## src/rtl/vga_timing_gen_if.sv

```systemverilog
// vga_timing_gen_if: bundles the pixel-source and display-side signals of the VGA timing
// generator.
//   master  - timing generator: takes pix_en/pix_rgb/test_mode, drives counters,
//             pix_req and the registered display outputs.
//   slave   - upstream pixel source / display side (mirror of master).
// Parameters: HCNT_W/VCNT_W counter widths, RGB_W colour width.
interface vga_timing_gen_if #(
   parameter int unsigned HCNT_W = 10,
   parameter int unsigned VCNT_W = 10,
   parameter int unsigned RGB_W  = 12
);
   logic              pix_en;
   logic [RGB_W-1:0]  pix_rgb;
   logic              test_mode;
   logic [HCNT_W-1:0] hcount;
   logic [VCNT_W-1:0] vcount;
   logic              pix_req;
   logic              hsync;
   logic              vsync;
   logic              de;
   logic [RGB_W-1:0]  rgb_out;
   logic              frame_start;

   modport master (
      input  pix_en, pix_rgb, test_mode,
      output hcount, vcount, pix_req, hsync, vsync, de, rgb_out, frame_start
   );

   modport slave (
      output pix_en, pix_rgb, test_mode,
      input  hcount, vcount, pix_req, hsync, vsync, de, rgb_out, frame_start
   );
endinterface

```

## src/rtl/vga_timing_gen.sv

```systemverilog
// vga_timing_gen: VGA raster timing generator in the clk_in domain. Horizontal/vertical
// counters advance once per pix_en pulse; the current (hcount, vcount) is decoded into
// registered hsync/vsync/de/rgb_out with one pix_en of latency.
// Ports:
//   clk_in, reset     - clock and synchronous active-high reset
//   vga_io (master)   - pix_en, pix_rgb, test_mode in; hcount, vcount, pix_req (comb),
//                       hsync, vsync, de, rgb_out, frame_start out
// Optional feature: define VGA_TEST_PATTERN_EN to build the 8-bar colour pattern selected
// by test_mode. Without it test_mode is ignored. RGB_W must be a multiple of 3.
module vga_timing_gen #(
   parameter int unsigned H_ACTIVE  = 640,
   parameter int unsigned H_FP      = 16,
   parameter int unsigned H_SYNC    = 96,
   parameter int unsigned H_BP      = 48,
   parameter int unsigned V_ACTIVE  = 480,
   parameter int unsigned V_FP      = 10,
   parameter int unsigned V_SYNC    = 2,
   parameter int unsigned V_BP      = 33,
   parameter bit          HSYNC_POL = 1'b0,
   parameter bit          VSYNC_POL = 1'b0,
   parameter int unsigned RGB_W     = 12
) (
   input logic              clk_in,
   input logic              reset,
   vga_timing_gen_if.master vga_io
);
   localparam int unsigned H_TOTAL  = H_ACTIVE + H_FP + H_SYNC + H_BP;
   localparam int unsigned V_TOTAL  = V_ACTIVE + V_FP + V_SYNC + V_BP;
   localparam int unsigned HCW      = $clog2(H_TOTAL);
   localparam int unsigned VCW      = $clog2(V_TOTAL);
   localparam int unsigned HS_START = H_ACTIVE + H_FP;
   localparam int unsigned HS_END   = HS_START + H_SYNC;
   localparam int unsigned VS_START = V_ACTIVE + V_FP;
   localparam int unsigned VS_END   = VS_START + V_SYNC;

   logic [HCW-1:0]   hcount_q, hcount_d;
   logic [VCW-1:0]   vcount_q, vcount_d;
   logic             hsync_q, hsync_d;
   logic             vsync_q, vsync_d;
   logic             de_q, de_d;
   logic [RGB_W-1:0] rgb_q, rgb_d;
   logic             frame_start_q, frame_start_d;

   logic             pix_req;
   logic             in_hsync, in_vsync;
   logic             line_end, frame_end;
   logic [RGB_W-1:0] pix_colour;

   // Sync windows are compared at 32 bits so an end bound equal to 2**HCW cannot wrap.
   always_comb begin
      pix_req   = (32'(hcount_q) < H_ACTIVE) && (32'(vcount_q) < V_ACTIVE);
      in_hsync  = (32'(hcount_q) >= HS_START) && (32'(hcount_q) < HS_END);
      in_vsync  = (32'(vcount_q) >= VS_START) && (32'(vcount_q) < VS_END);
      line_end  = (hcount_q == HCW'(H_TOTAL - 1));
      frame_end = (vcount_q == VCW'(V_TOTAL - 1));
   end

`ifdef VGA_TEST_PATTERN_EN
   localparam int unsigned BAR_W   = H_ACTIVE / 8;
   localparam int unsigned FIELD_W = RGB_W / 3;

   logic [2:0] bar_idx;
   logic [2:0] bar_rgb;

   // Bar order white, yellow, cyan, green, magenta, red, blue, black as {r,g,b} bits.
   always_comb begin
      bar_idx = 3'(32'(hcount_q) / BAR_W);
      case (bar_idx)
         3'd0:    bar_rgb = 3'b111;
         3'd1:    bar_rgb = 3'b110;
         3'd2:    bar_rgb = 3'b011;
         3'd3:    bar_rgb = 3'b010;
         3'd4:    bar_rgb = 3'b101;
         3'd5:    bar_rgb = 3'b100;
         3'd6:    bar_rgb = 3'b001;
         default: bar_rgb = 3'b000;
      endcase
      if (vga_io.test_mode) begin
         pix_colour = {{FIELD_W{bar_rgb[2]}}, {FIELD_W{bar_rgb[1]}}, {FIELD_W{bar_rgb[0]}}};
      end else begin
         pix_colour = vga_io.pix_rgb;
      end
   end
`else
   logic unused_test_mode;
   assign unused_test_mode = vga_io.test_mode;

   always_comb begin
      pix_colour = vga_io.pix_rgb;
   end
`endif

   always_comb begin
      hcount_d      = hcount_q;
      vcount_d      = vcount_q;
      hsync_d       = hsync_q;
      vsync_d       = vsync_q;
      de_d          = de_q;
      rgb_d         = rgb_q;
      frame_start_d = 1'b0;
      if (vga_io.pix_en) begin
         // Decode the position the counters hold now, then advance.
         de_d          = pix_req;
         hsync_d       = in_hsync ? HSYNC_POL : ~HSYNC_POL;
         vsync_d       = in_vsync ? VSYNC_POL : ~VSYNC_POL;
         rgb_d         = pix_req ? pix_colour : '0;
         frame_start_d = (hcount_q == '0) && (vcount_q == '0);
         if (line_end) begin
            hcount_d = '0;
            vcount_d = frame_end ? '0 : vcount_q + 1'b1;
         end else begin
            hcount_d = hcount_q + 1'b1;
         end
      end
   end

   always_ff @(posedge clk_in) begin
      if (reset) begin
         hcount_q      <= '0;
         vcount_q      <= '0;
         hsync_q       <= ~HSYNC_POL;
         vsync_q       <= ~VSYNC_POL;
         de_q          <= 1'b0;
         rgb_q         <= '0;
         frame_start_q <= 1'b0;
      end else begin
         hcount_q      <= hcount_d;
         vcount_q      <= vcount_d;
         hsync_q       <= hsync_d;
         vsync_q       <= vsync_d;
         de_q          <= de_d;
         rgb_q         <= rgb_d;
         frame_start_q <= frame_start_d;
      end
   end

   assign vga_io.hcount      = hcount_q;
   assign vga_io.vcount      = vcount_q;
   assign vga_io.pix_req     = pix_req;
   assign vga_io.hsync       = hsync_q;
   assign vga_io.vsync       = vsync_q;
   assign vga_io.de          = de_q;
   assign vga_io.rgb_out     = rgb_q;
   assign vga_io.frame_start = frame_start_q;
endmodule

```

## src/flat_wrapper.sv

```systemverilog
// flat-port wrapper written by rule: the top's interface ports become plain ports
module vga_timing_gen_flat 
#(
   parameter int unsigned H_ACTIVE  = 640,
   parameter int unsigned H_FP      = 16,
   parameter int unsigned H_SYNC    = 96,
   parameter int unsigned H_BP      = 48,
   parameter int unsigned V_ACTIVE  = 480,
   parameter int unsigned V_FP      = 10,
   parameter int unsigned V_SYNC    = 2,
   parameter int unsigned V_BP      = 33,
   parameter bit          HSYNC_POL = 1'b0,
   parameter bit          VSYNC_POL = 1'b0,
   parameter int unsigned RGB_W     = 12
)
  (clk_in, reset, vga_io_pix_en, vga_io_pix_rgb, vga_io_test_mode, vga_io_hcount, vga_io_vcount, vga_io_pix_req, vga_io_hsync, vga_io_vsync, vga_io_de, vga_io_rgb_out, vga_io_frame_start);
  vga_timing_gen_if #(.HCNT_W(10), .VCNT_W(10), .RGB_W(RGB_W)) vga_io_i ();
  input logic clk_in;
  input logic reset;
  input wire logic [$bits(vga_io_i.pix_en)-1:0] vga_io_pix_en;
  input wire logic [$bits(vga_io_i.pix_rgb)-1:0] vga_io_pix_rgb;
  input wire logic [$bits(vga_io_i.test_mode)-1:0] vga_io_test_mode;
  output wire logic [$bits(vga_io_i.hcount)-1:0] vga_io_hcount;
  output wire logic [$bits(vga_io_i.vcount)-1:0] vga_io_vcount;
  output wire logic [$bits(vga_io_i.pix_req)-1:0] vga_io_pix_req;
  output wire logic [$bits(vga_io_i.hsync)-1:0] vga_io_hsync;
  output wire logic [$bits(vga_io_i.vsync)-1:0] vga_io_vsync;
  output wire logic [$bits(vga_io_i.de)-1:0] vga_io_de;
  output wire logic [$bits(vga_io_i.rgb_out)-1:0] vga_io_rgb_out;
  output wire logic [$bits(vga_io_i.frame_start)-1:0] vga_io_frame_start;
  assign vga_io_i.pix_en = vga_io_pix_en;
  assign vga_io_i.pix_rgb = vga_io_pix_rgb;
  assign vga_io_i.test_mode = vga_io_test_mode;
  assign vga_io_hcount = vga_io_i.hcount;
  assign vga_io_vcount = vga_io_i.vcount;
  assign vga_io_pix_req = vga_io_i.pix_req;
  assign vga_io_hsync = vga_io_i.hsync;
  assign vga_io_vsync = vga_io_i.vsync;
  assign vga_io_de = vga_io_i.de;
  assign vga_io_rgb_out = vga_io_i.rgb_out;
  assign vga_io_frame_start = vga_io_i.frame_start;
  vga_timing_gen #(.H_ACTIVE(H_ACTIVE), .H_FP(H_FP), .H_SYNC(H_SYNC), .H_BP(H_BP), .V_ACTIVE(V_ACTIVE), .V_FP(V_FP), .V_SYNC(V_SYNC), .V_BP(V_BP), .HSYNC_POL(HSYNC_POL), .VSYNC_POL(VSYNC_POL), .RGB_W(RGB_W)) u_core (.clk_in(clk_in), .reset(reset), .vga_io(vga_io_i));
endmodule
```

## config.mk

```make
export PLATFORM = ihp-sg13g2
export DESIGN_NAME = vga_timing_gen_flat
export DESIGN_NICKNAME = d
export VERILOG_FILES = /design/src/rtl/vga_timing_gen_if.sv /design/src/rtl/vga_timing_gen.sv /design/src/flat_wrapper.sv
export SDC_FILE = /design/constraint.sdc
export NUM_CORES = 1
export LEC_CHECK = 0
export BUFFER_PORTS_ARGS = -buffer_cell sg13g2_buf_1
export CAP_MARGIN = 20
export CORE_AREA = 22 22 139 142
export CTS_BUF_LIST = sg13g2_buf_2 sg13g2_buf_4 sg13g2_buf_8
export DETAILED_ROUTE_END_ITERATION = 16
export DIE_AREA = 0 0 161 164
export HOLD_SLACK_MARGIN = 0.02
export PLACE_DENSITY_LB_ADDON = 0.12
export SLEW_MARGIN = 10
export SYNTH_ARGS = -nofsm -noshare
export SYNTH_HDL_FRONTEND = slang
export SYNTH_SLANG_ARGS = --single-unit
```

## constraint.sdc

```tcl
create_clock -name clk_in -period 1.41 [get_ports clk_in]
set_input_delay 0.141 -clock clk_in [delete_from_list [all_inputs] [get_ports clk_in]]
set_output_delay 0.141 -clock clk_in [all_outputs]
set_load 0.01 [all_outputs]
```

# == Word-level counts from Yosys, hierarchy flattened ==
# Cells that the tools add are included.
# W data, S select, Z words.
# op_classes
n_addsub,2
order_cmp,6
n_eq_ne,2
n_mux,5
bitwise_logic,1
n_reduce_logical,8
# ops
op,count
$add A10 B1 Y10 const B,2
$eq A10 B10 Y1 const B,2
$logic_not A10 Y1,2
$lt A10 B10 Y1 const B,2
$lt A10 B9 Y1 const B,2
$mux W10,2
$mux W12,1
$ge A10 B10 Y1 const B,1
$ge A10 B9 Y1 const B,1
$logic_and A1 B1 Y1,4
$mux W1,2
$reduce_and A2 Y1,1
$reduce_or A2 Y1,1
$not A1 Y1,1
# word_totals
register_bits,36
out_inout_bits,37
word_cells,31

# == Longest topological paths before layout ==
# Gate-level depths: netlist of the first run.
# depth
word_depth,3
ltp_mapped,6

# == Worst setup path after synthesis of the first run ==
# No wires, ideal clock.
# synth_path
path_type,reg2reg
start,"reg u_core.hcount_q[0], in the netlist u_core.vga_io.hcount[0]"
end,"reg u_core.vcount_q[5], in the netlist u_core.vga_io.vcount[5]"
setup_ps,122
arrival_ps,1020
setup_slack_ps,268
path_stages_with_launch,7
path_buffers,2
synth_period_minus_slack_ps,1142
cell_sequence,dfrbpq_1 -> and4_1 -> buf_2 -> nand4_1 -> buf_1 -> nor3_1 -> mux2_1
# synth_between
elab_chain_cells,2
# synth_lines
element,line,rtl
from (decl),vga_timing_gen.sv:36,"logic [HCW-1:0] hcount_q, hcount_d;"
from (signal assigned),vga_timing_gen.sv:127,hcount_q <= hcount_d;
$eq A10 B10 Y1,vga_timing_gen.sv:54,line_end = (hcount_q == HCW'(H_TOTAL - 1));
$reduce_and A2 Y1 (no line),n/a,
to (signal assigned),vga_timing_gen.sv:128,vcount_q <= vcount_d;
to (decl),vga_timing_gen.sv:37,"logic [VCW-1:0] vcount_q, vcount_d;"
# No other way between the ends.
# A chain may end at the register's enable or synchronous reset.

# == Worst setup path in the final report of the first run ==
# layout_path
start,"reg u_core.hcount_q[2], in the netlist u_core.vga_io.hcount[2]"
end,"reg u_core.vcount_q[8], in the netlist u_core.vga_io.vcount[8]"
# The elaborated chain is that of the path after synthesis.

==> impl_metrics.env, run 1 <==
export IMPL_swShare_pct=16.3
export IMPL_die_x_um=161
export IMPL_critPathLaunchType="flop"
export IMPL_start_util_pct=24.2
export IMPL_syn_inst=201
export IMPL_ff2ff_path_depth=4
export IMPL_hold_end="u_core.vga_io.rgb_out[9]"
export IMPL_p_int_w=0.00168
export IMPL_yosys_top_cells_area="dfrbpq_1 (53%), o21ai_1 (5.8%), nand2_1 (4.8%)"
export IMPL_dpl_cell_area_sq_mm=0.00401
export IMPL_final_cell_mix="buf_1 (69), dfrbpq_1 (36), tiehi (36)"
export IMPL_grt_pass1_wl_mm=11.5
export IMPL_multi_input_area_sq_mm=0.00138
export IMPL_rows=31
export IMPL_nWellTaps=0
export IMPL_die_area_sq_mm=0.0264
export IMPL_clkPwrFrac_pct=24.9
export IMPL_wl_per_cell_um=23.8
export IMPL_drive_above_1_share_pct=4.18
export IMPL_cts_root_buf="buf_4"
export IMPL_whs_ns=0.0810
export IMPL_p_seq_share_pct=70.4
export IMPL_synth_seq_cells=36
export IMPL_grtUsageTotal_pct=4.02
export IMPL_final_antenna_net_count=0
export IMPL_regToRegSetupSlack_ns=0.17
export IMPL_grt_max_degree=9
export IMPL_yosysSeqAreaShare_pct=53.3
export IMPL_antenna_cells=0
export IMPL_crit_arrival_ns=1.35
export IMPL_timing_rr_start="u_core.vga_io.hcount[2]"
export IMPL_cp_end_kind="flop"
export IMPL_crit_type="reg2reg"
export IMPL_reg2reg_to="u_core.vga_io.vcount[8]"
export IMPL_fmax_ghz=0.804
export IMPL_gp_congestion=0.535
export IMPL_cp_max_fo=5
export IMPL_synth_area_sq_mm=0.00331
export IMPL_setup_violations_final=0
export IMPL_maxSlewViolCount=0
export IMPL_seqCellArea_sq_mm=0.00176
export IMPL_grt_setup_unrepaired="false"
export IMPL_maxSlewHeadroom_pct=90.1
export IMPL_finalSetupTns_ns=0
export IMPL_worstMarginPinSlew_ns=0.248
export IMPL_yosys_warnings=1
export IMPL_cts_buffers=9
export IMPL_design_area_sq_mm=0.00416
export IMPL_fp_dieH_um=164
export IMPL_final_common_cell="buf_1"
export IMPL_cp_required_ns=1.52
export IMPL_io_buffers=51
export IMPL_fin_nets=325
export IMPL_timing_final_crit_period_ns=1.24
export IMPL_grt_pass1_vias=1764
export IMPL_p_switching_w=0.000326
export IMPL_viasPerCell=5.23
export IMPL_syn2layout_area_growth_pct=25.7
export IMPL_core_area_sq_mm=0.0137
export IMPL_min_from="vga_io_pix_rgb[9]"
export IMPL_grt_remaining_overflow=0
export IMPL_cellLeakagePower_nw=597
export IMPL_p_comb_share_pct=4.7
export IMPL_drt_wl_total_mm=7.40
export IMPL_io_pins=53
export IMPL_cts_reportedPaths_clkPinSlew_ns=0.04
export IMPL_synth_top_area_share_pct=53.3
export IMPL_cts_setup_buffers=0
export IMPL_post_route_period_util_pct=88.2
export IMPL_p_per_area_mw_per_mm2=482
export IMPL_hold_path_class="in2reg"
export IMPL_drv_cap=0
export IMPL_status="completed"
export IMPL_drv_fanout=0
export IMPL_cts_resized=0
export IMPL_first_pass_iters=4
export IMPL_htreeDepth=3
export IMPL_finalHoldViolCount=0
export IMPL_clock_skew_ns=0.00464
export IMPL_yosysUniqueCellTypes=29
export IMPL_clkLatencyLatePin_ns=0.23
export IMPL_antenna_found_initial=0
export IMPL_p_total_w=0.00200
export IMPL_synth_area_leader_cell="dfrbpq_1"
export IMPL_drt_first_iter_violations=97
export IMPL_peakVddDrop_mv=12.1
export IMPL_cts_tree="done"
export IMPL_avgSynthCellArea_sq_um=16.5
export IMPL_hold_buffers=0
export IMPL_place_hpwl_mm=5.83
export IMPL_cts_sinks=36
export IMPL_cts_path_max_buffers=2
export IMPL_whs_path_depth=3
export IMPL_fillCellCount=960
export IMPL_fin_util_pct=30.4
export IMPL_vias=1628
export IMPL_drc=0
[state kept, by name, summed over array words and instances, names as in the netlist]
name	count
u_core.vga_io.de	1
u_core.vga_io.frame_start	1
u_core.vga_io.hcount	10
u_core.vga_io.hsync	1
u_core.vga_io.rgb_out	12
u_core.vga_io.vcount	10
u_core.vga_io.vsync	1
[layout make-up]
| cell class | count | area share, % |
|---|---|---|
| Clock buffer | 9 | 3.14 |
| Sequential cell | 36 | 42.4 |
| Timing Repair Buffer | 71 | 12.5 |
| Inverter | 15 | 1.96 |
| Multi-Input combinational cell | 140 | 33.2 |
| Clock inverter | 4 | 0.523 |
| Tie cell | 36 | 6.28 |
[synthesized netlist by cell type, drive strengths merged]
cell / instances
and2: 4
dfrbpq: 36
xnor2: 4
o21ai: 21
xor2: 7
nor3: 8
nand3: 6
nor2b: 3
nor2: 18
nand4: 9
buf: 9
or3: 1
nand3b: 3
tiehi: 1
and4: 3
nor4: 5
a22oi: 1
mux2: 3
or2: 5
inv: 15
nand2: 22
or4: 3
a21oi: 8
and3: 3
nand2b: 3
[worst max-delay path: stages, from the launching register on]
cell      delay [ns]
dfrbpq_1        0.23
nand4_1         0.21
or4_2           0.34
nor3_1          0.15
mux2_1          0.19
[logic make-up after synthesis]
family / synth area share, %
XOR/XNOR: 4.82
AND/OR/NAND/NOR: 27.0
multiplexers: 1.64
flip-flops: 53.3
other: 0.219
buffers and inverters: 4.71
AO/OA/AOI/OAI: 8.28
[per-stage QoR]
step	cells	setup slack, ns
after global routing	311	0.0293
after global placement	298	0.141
final	311	0.166
after detailed placement	298	0.153
after floorplan	236	0.268
after CTS	311	0.135
[per-layer routing]
layer / track usage, % / wire (um)
Metal5: 0 / 0
Metal4: 0 / 12
Metal3: 7.06 / 3740
Metal2: 9.26 / 3650
[power by group through the flow]
stage	Sequential (W)	Combinational [W]	Clock, W
after CTS	0.00141	0.0000947	0.000526
after global routing	0.00141	0.000108	0.000570
after detailed placement	0.00143	0.0000940	0
final	0.00141	0.0000935	0.000499
after global placement	0.00143	0.0000944	0
after floorplan	0.00144	0.0000422	0
[worst max path at each step]
stage | start | end | slack [ns] | depth (start not counted)
4_1_cts | u_core.vga_io.hcount[2] | u_core.vga_io.vcount[7] | 0.13 | 4
5_1_grt | u_core.vga_io.hcount[2] | u_core.vga_io.vcount[7] | 0.03 | 4
6_report | u_core.vga_io.hcount[2] | u_core.vga_io.vcount[8] | 0.17 | 4
3_3_place_gp | u_core.vga_io.hcount[2] | u_core.vga_io.vcount[7] | 0.14 | 4
2_1_floorplan | u_core.vga_io.hcount[0] | u_core.vga_io.vcount[5] | 0.27 | 6
3_5_place_dp | u_core.vga_io.hcount[2] | u_core.vga_io.vcount[8] | 0.15 | 4
Note: power is estimated with default switching activity, not from simulation.
==> run 2: changes to the inputs <==
--- a/config.mk
+++ b/config.mk
@@ -7,13 +7,13 @@
 export LEC_CHECK = 0
 export BUFFER_PORTS_ARGS = -buffer_cell sg13g2_buf_1
 export CAP_MARGIN = 20
-export CORE_AREA = 22 22 139 142
+export CORE_AREA = 22 22 109 112
 export CTS_BUF_LIST = sg13g2_buf_2 sg13g2_buf_4 sg13g2_buf_8
 export DETAILED_ROUTE_END_ITERATION = 16
-export DIE_AREA = 0 0 161 164
+export DIE_AREA = 0 0 131 134
 export HOLD_SLACK_MARGIN = 0.02
 export PLACE_DENSITY_LB_ADDON = 0.12
-export SLEW_MARGIN = 10
+export SLEW_MARGIN = 20
 export SYNTH_ARGS = -nofsm -noshare
 export SYNTH_HDL_FRONTEND = slang
 export SYNTH_SLANG_ARGS = --single-unit
==> constraint.sdc (replaced) <==
create_clock -name clk_in -period 1.6 [get_ports clk_in]
set_input_delay 0.16 -clock clk_in [delete_from_list [all_inputs] [get_ports clk_in]]
set_output_delay 0.16 -clock clk_in [all_outputs]
set_load 0.01 [all_outputs]
==> impl_metrics.env, run 2 (synthesis results as in run 1) <==
export IMPL_status="completed"
export IMPL_htreeDepth=3
export IMPL_fmax_ghz=0.767
export IMPL_fillCellCount=466
export IMPL_timing_rr_start="u_core.vga_io.hcount[7]"
export IMPL_largest_register_ffs=12
export IMPL_timing_final_crit_period_ns=1.30
export IMPL_syn2layout_area_growth_pct=23.4
export IMPL_hold_buffers=0
export IMPL_grt_setup_unrepaired="false"
export IMPL_antenna_found_initial=0
export IMPL_maxSlewViolCount=0
export IMPL_min_from="vga_io_pix_rgb[11]"
export IMPL_drv_fanout=0
export IMPL_crit_type="reg2reg"
export IMPL_grtUsageTotal_pct=5.43
export IMPL_post_route_period_util_pct=81.5
export IMPL_whs_path_depth=3
export IMPL_drt_first_iter_violations=50
export IMPL_final_common_cell="buf_1"
export IMPL_worstMarginPinSlew_ns=0.344
export IMPL_start_util_pct=43.8
export IMPL_final_cell_mix="buf_1 (61), dfrbpq_1 (36), tiehi (36)"
export IMPL_hold_path_class="in2reg"
export IMPL_final_antenna_net_count=0
export IMPL_cts_setup_buffers=0
export IMPL_antenna_cells=0
export IMPL_finalHoldViolCount=0
export IMPL_cp_end_kind="flop"
export IMPL_grt_max_degree=9
export IMPL_cts_reportedPaths_clkPinSlew_ns=0.04
export IMPL_grt_remaining_overflow=0
export IMPL_wl_metal4_um=150
export IMPL_first_pass_iters=4
export IMPL_cts_buffers=9
export IMPL_gp_congestion=0.521
export IMPL_viasPerCell=5.35
export IMPL_cp_required_ns=1.69
export IMPL_io_pins=53
export IMPL_nWellTaps=0
export IMPL_cts_resized=0
export IMPL_routed_top_layer="Metal4"
export IMPL_place_hpwl_mm=5.09
export IMPL_post_place_ws_ns=0.324
export IMPL_vias=1610
export IMPL_drive_above_1_share_pct=3.65
export IMPL_reg2reg_to="u_core.vga_io.vcount[6]"
export IMPL_crit_arrival_ns=1.40
export IMPL_grt_pass1_wl_mm=10.4
export IMPL_maxSlewHeadroom_pct=86.3
export IMPL_cp_max_fo=8
export IMPL_ff2ff_path_depth=5
export IMPL_core_area_sq_mm=0.00755
export IMPL_placed_cells=288
export IMPL_cts_tree="done"
export IMPL_drv_cap=0
export IMPL_worst_slack_ns=0.296
export IMPL_fin_nets=315
export IMPL_clock_skew_ns=0.00675
export IMPL_die_area_sq_mm=0.0176
export IMPL_cts_root_buf="buf_4"
export IMPL_cts_sinks=36
export IMPL_hold_end="u_core.vga_io.rgb_out[11]"
export IMPL_setup_violations_final=0
export IMPL_fp_dieH_um=134
export IMPL_peakVddDrop_mv=2.76
export IMPL_die_x_um=131
export IMPL_critPathLaunchType="flop"
export IMPL_clkLatencyLatePin_ns=0.22
export IMPL_wl_metal2_mm=3.34
export IMPL_cts_path_max_buffers=2
export IMPL_cellLeakagePower_nw=224
export IMPL_wl_metal3_mm=3.04
export IMPL_grt_pass1_vias=1694
export IMPL_finalSetupTns_ns=0
export IMPL_wl_per_cell_um=21.7
export IMPL_regToRegSetupSlack_ns=0.30
export IMPL_drt_wl_total_mm=6.53
export IMPL_drc=0
export IMPL_finalNonFillerCells=301
export IMPL_rows=23
export IMPL_io_buffers=51
export IMPL_p_per_area_mw_per_mm2=428
run 2: layer usage:
metal / GRT usage [%] / vias up
Metal5: 0 / -
Metal4: 0 / 0
Metal2: 13.9 / 703
Metal3: 8.52 / 29
Metal1: - / 878
run 2: metrics by stage:
| step | util, % | hold slack [ns] | power, W | instance area (sq um) |
|---|---|---|---|---|
| final | 54.1 | 0.106 | 0.00175 | 4080 |
| after global routing | 54.1 | 0.0975 | 0.00182 | 4080 |
| after CTS | 54.1 | 0.0987 | 0.00176 | 4080 |
| after detailed placement | 52.1 | 0.279 | 0.00134 | 3930 |
| after global placement | 52.1 | 0.271 | 0.00134 | 3930 |
| after floorplan | - | 0.270 | 0.00130 | 3560 |
run 2: worst max path at each step:
stage                            startpoint                      end  slack [ns]  cells after the start
global route        u_core.vga_io.hcount[7]  u_core.vga_io.vcount[6]        0.18                      5
floorplan           u_core.vga_io.hcount[0]  u_core.vga_io.vcount[5]        0.46                      6
CTS                 u_core.vga_io.hcount[7]  u_core.vga_io.vcount[6]        0.30                      5
global placement    u_core.vga_io.hcount[7]  u_core.vga_io.vcount[5]        0.33                      4
finish              u_core.vga_io.hcount[7]  u_core.vga_io.vcount[6]        0.30                      5
detailed placement  u_core.vga_io.hcount[7]  u_core.vga_io.vcount[6]        0.32                      5
run 2: area by class of cell:
class	instances	area [sq um]	area share (%)
clock inverters	4	21.8	0.533
tie cells	36	261	6.40
inverters	15	81.6	2.00
multi-input cells	140	1380	33.9
flip-flops and latches	36	1760	43.2
repair buffers	61	443	10.8
clock buffers	9	131	3.20
run 2: critical path, cell delays in order, from the launching register on:
cell and delay (ns):
dfrbpq_1 0.26, nor3_1 0.18, nand4_1 0.36, buf_1 0.16, or3_1 0.15, a21oi_1 0.07
run 2: power breakdown:
| part | internal [W] | switching (W) | total (W) |
|---|---|---|---|
| clock network | 0.000213 | 0.000211 | 0.000425 |
| registers | 0.00124 | 0.0000101 | 0.00125 |
| logic | 0.0000256 | 0.0000491 | 0.0000748 |
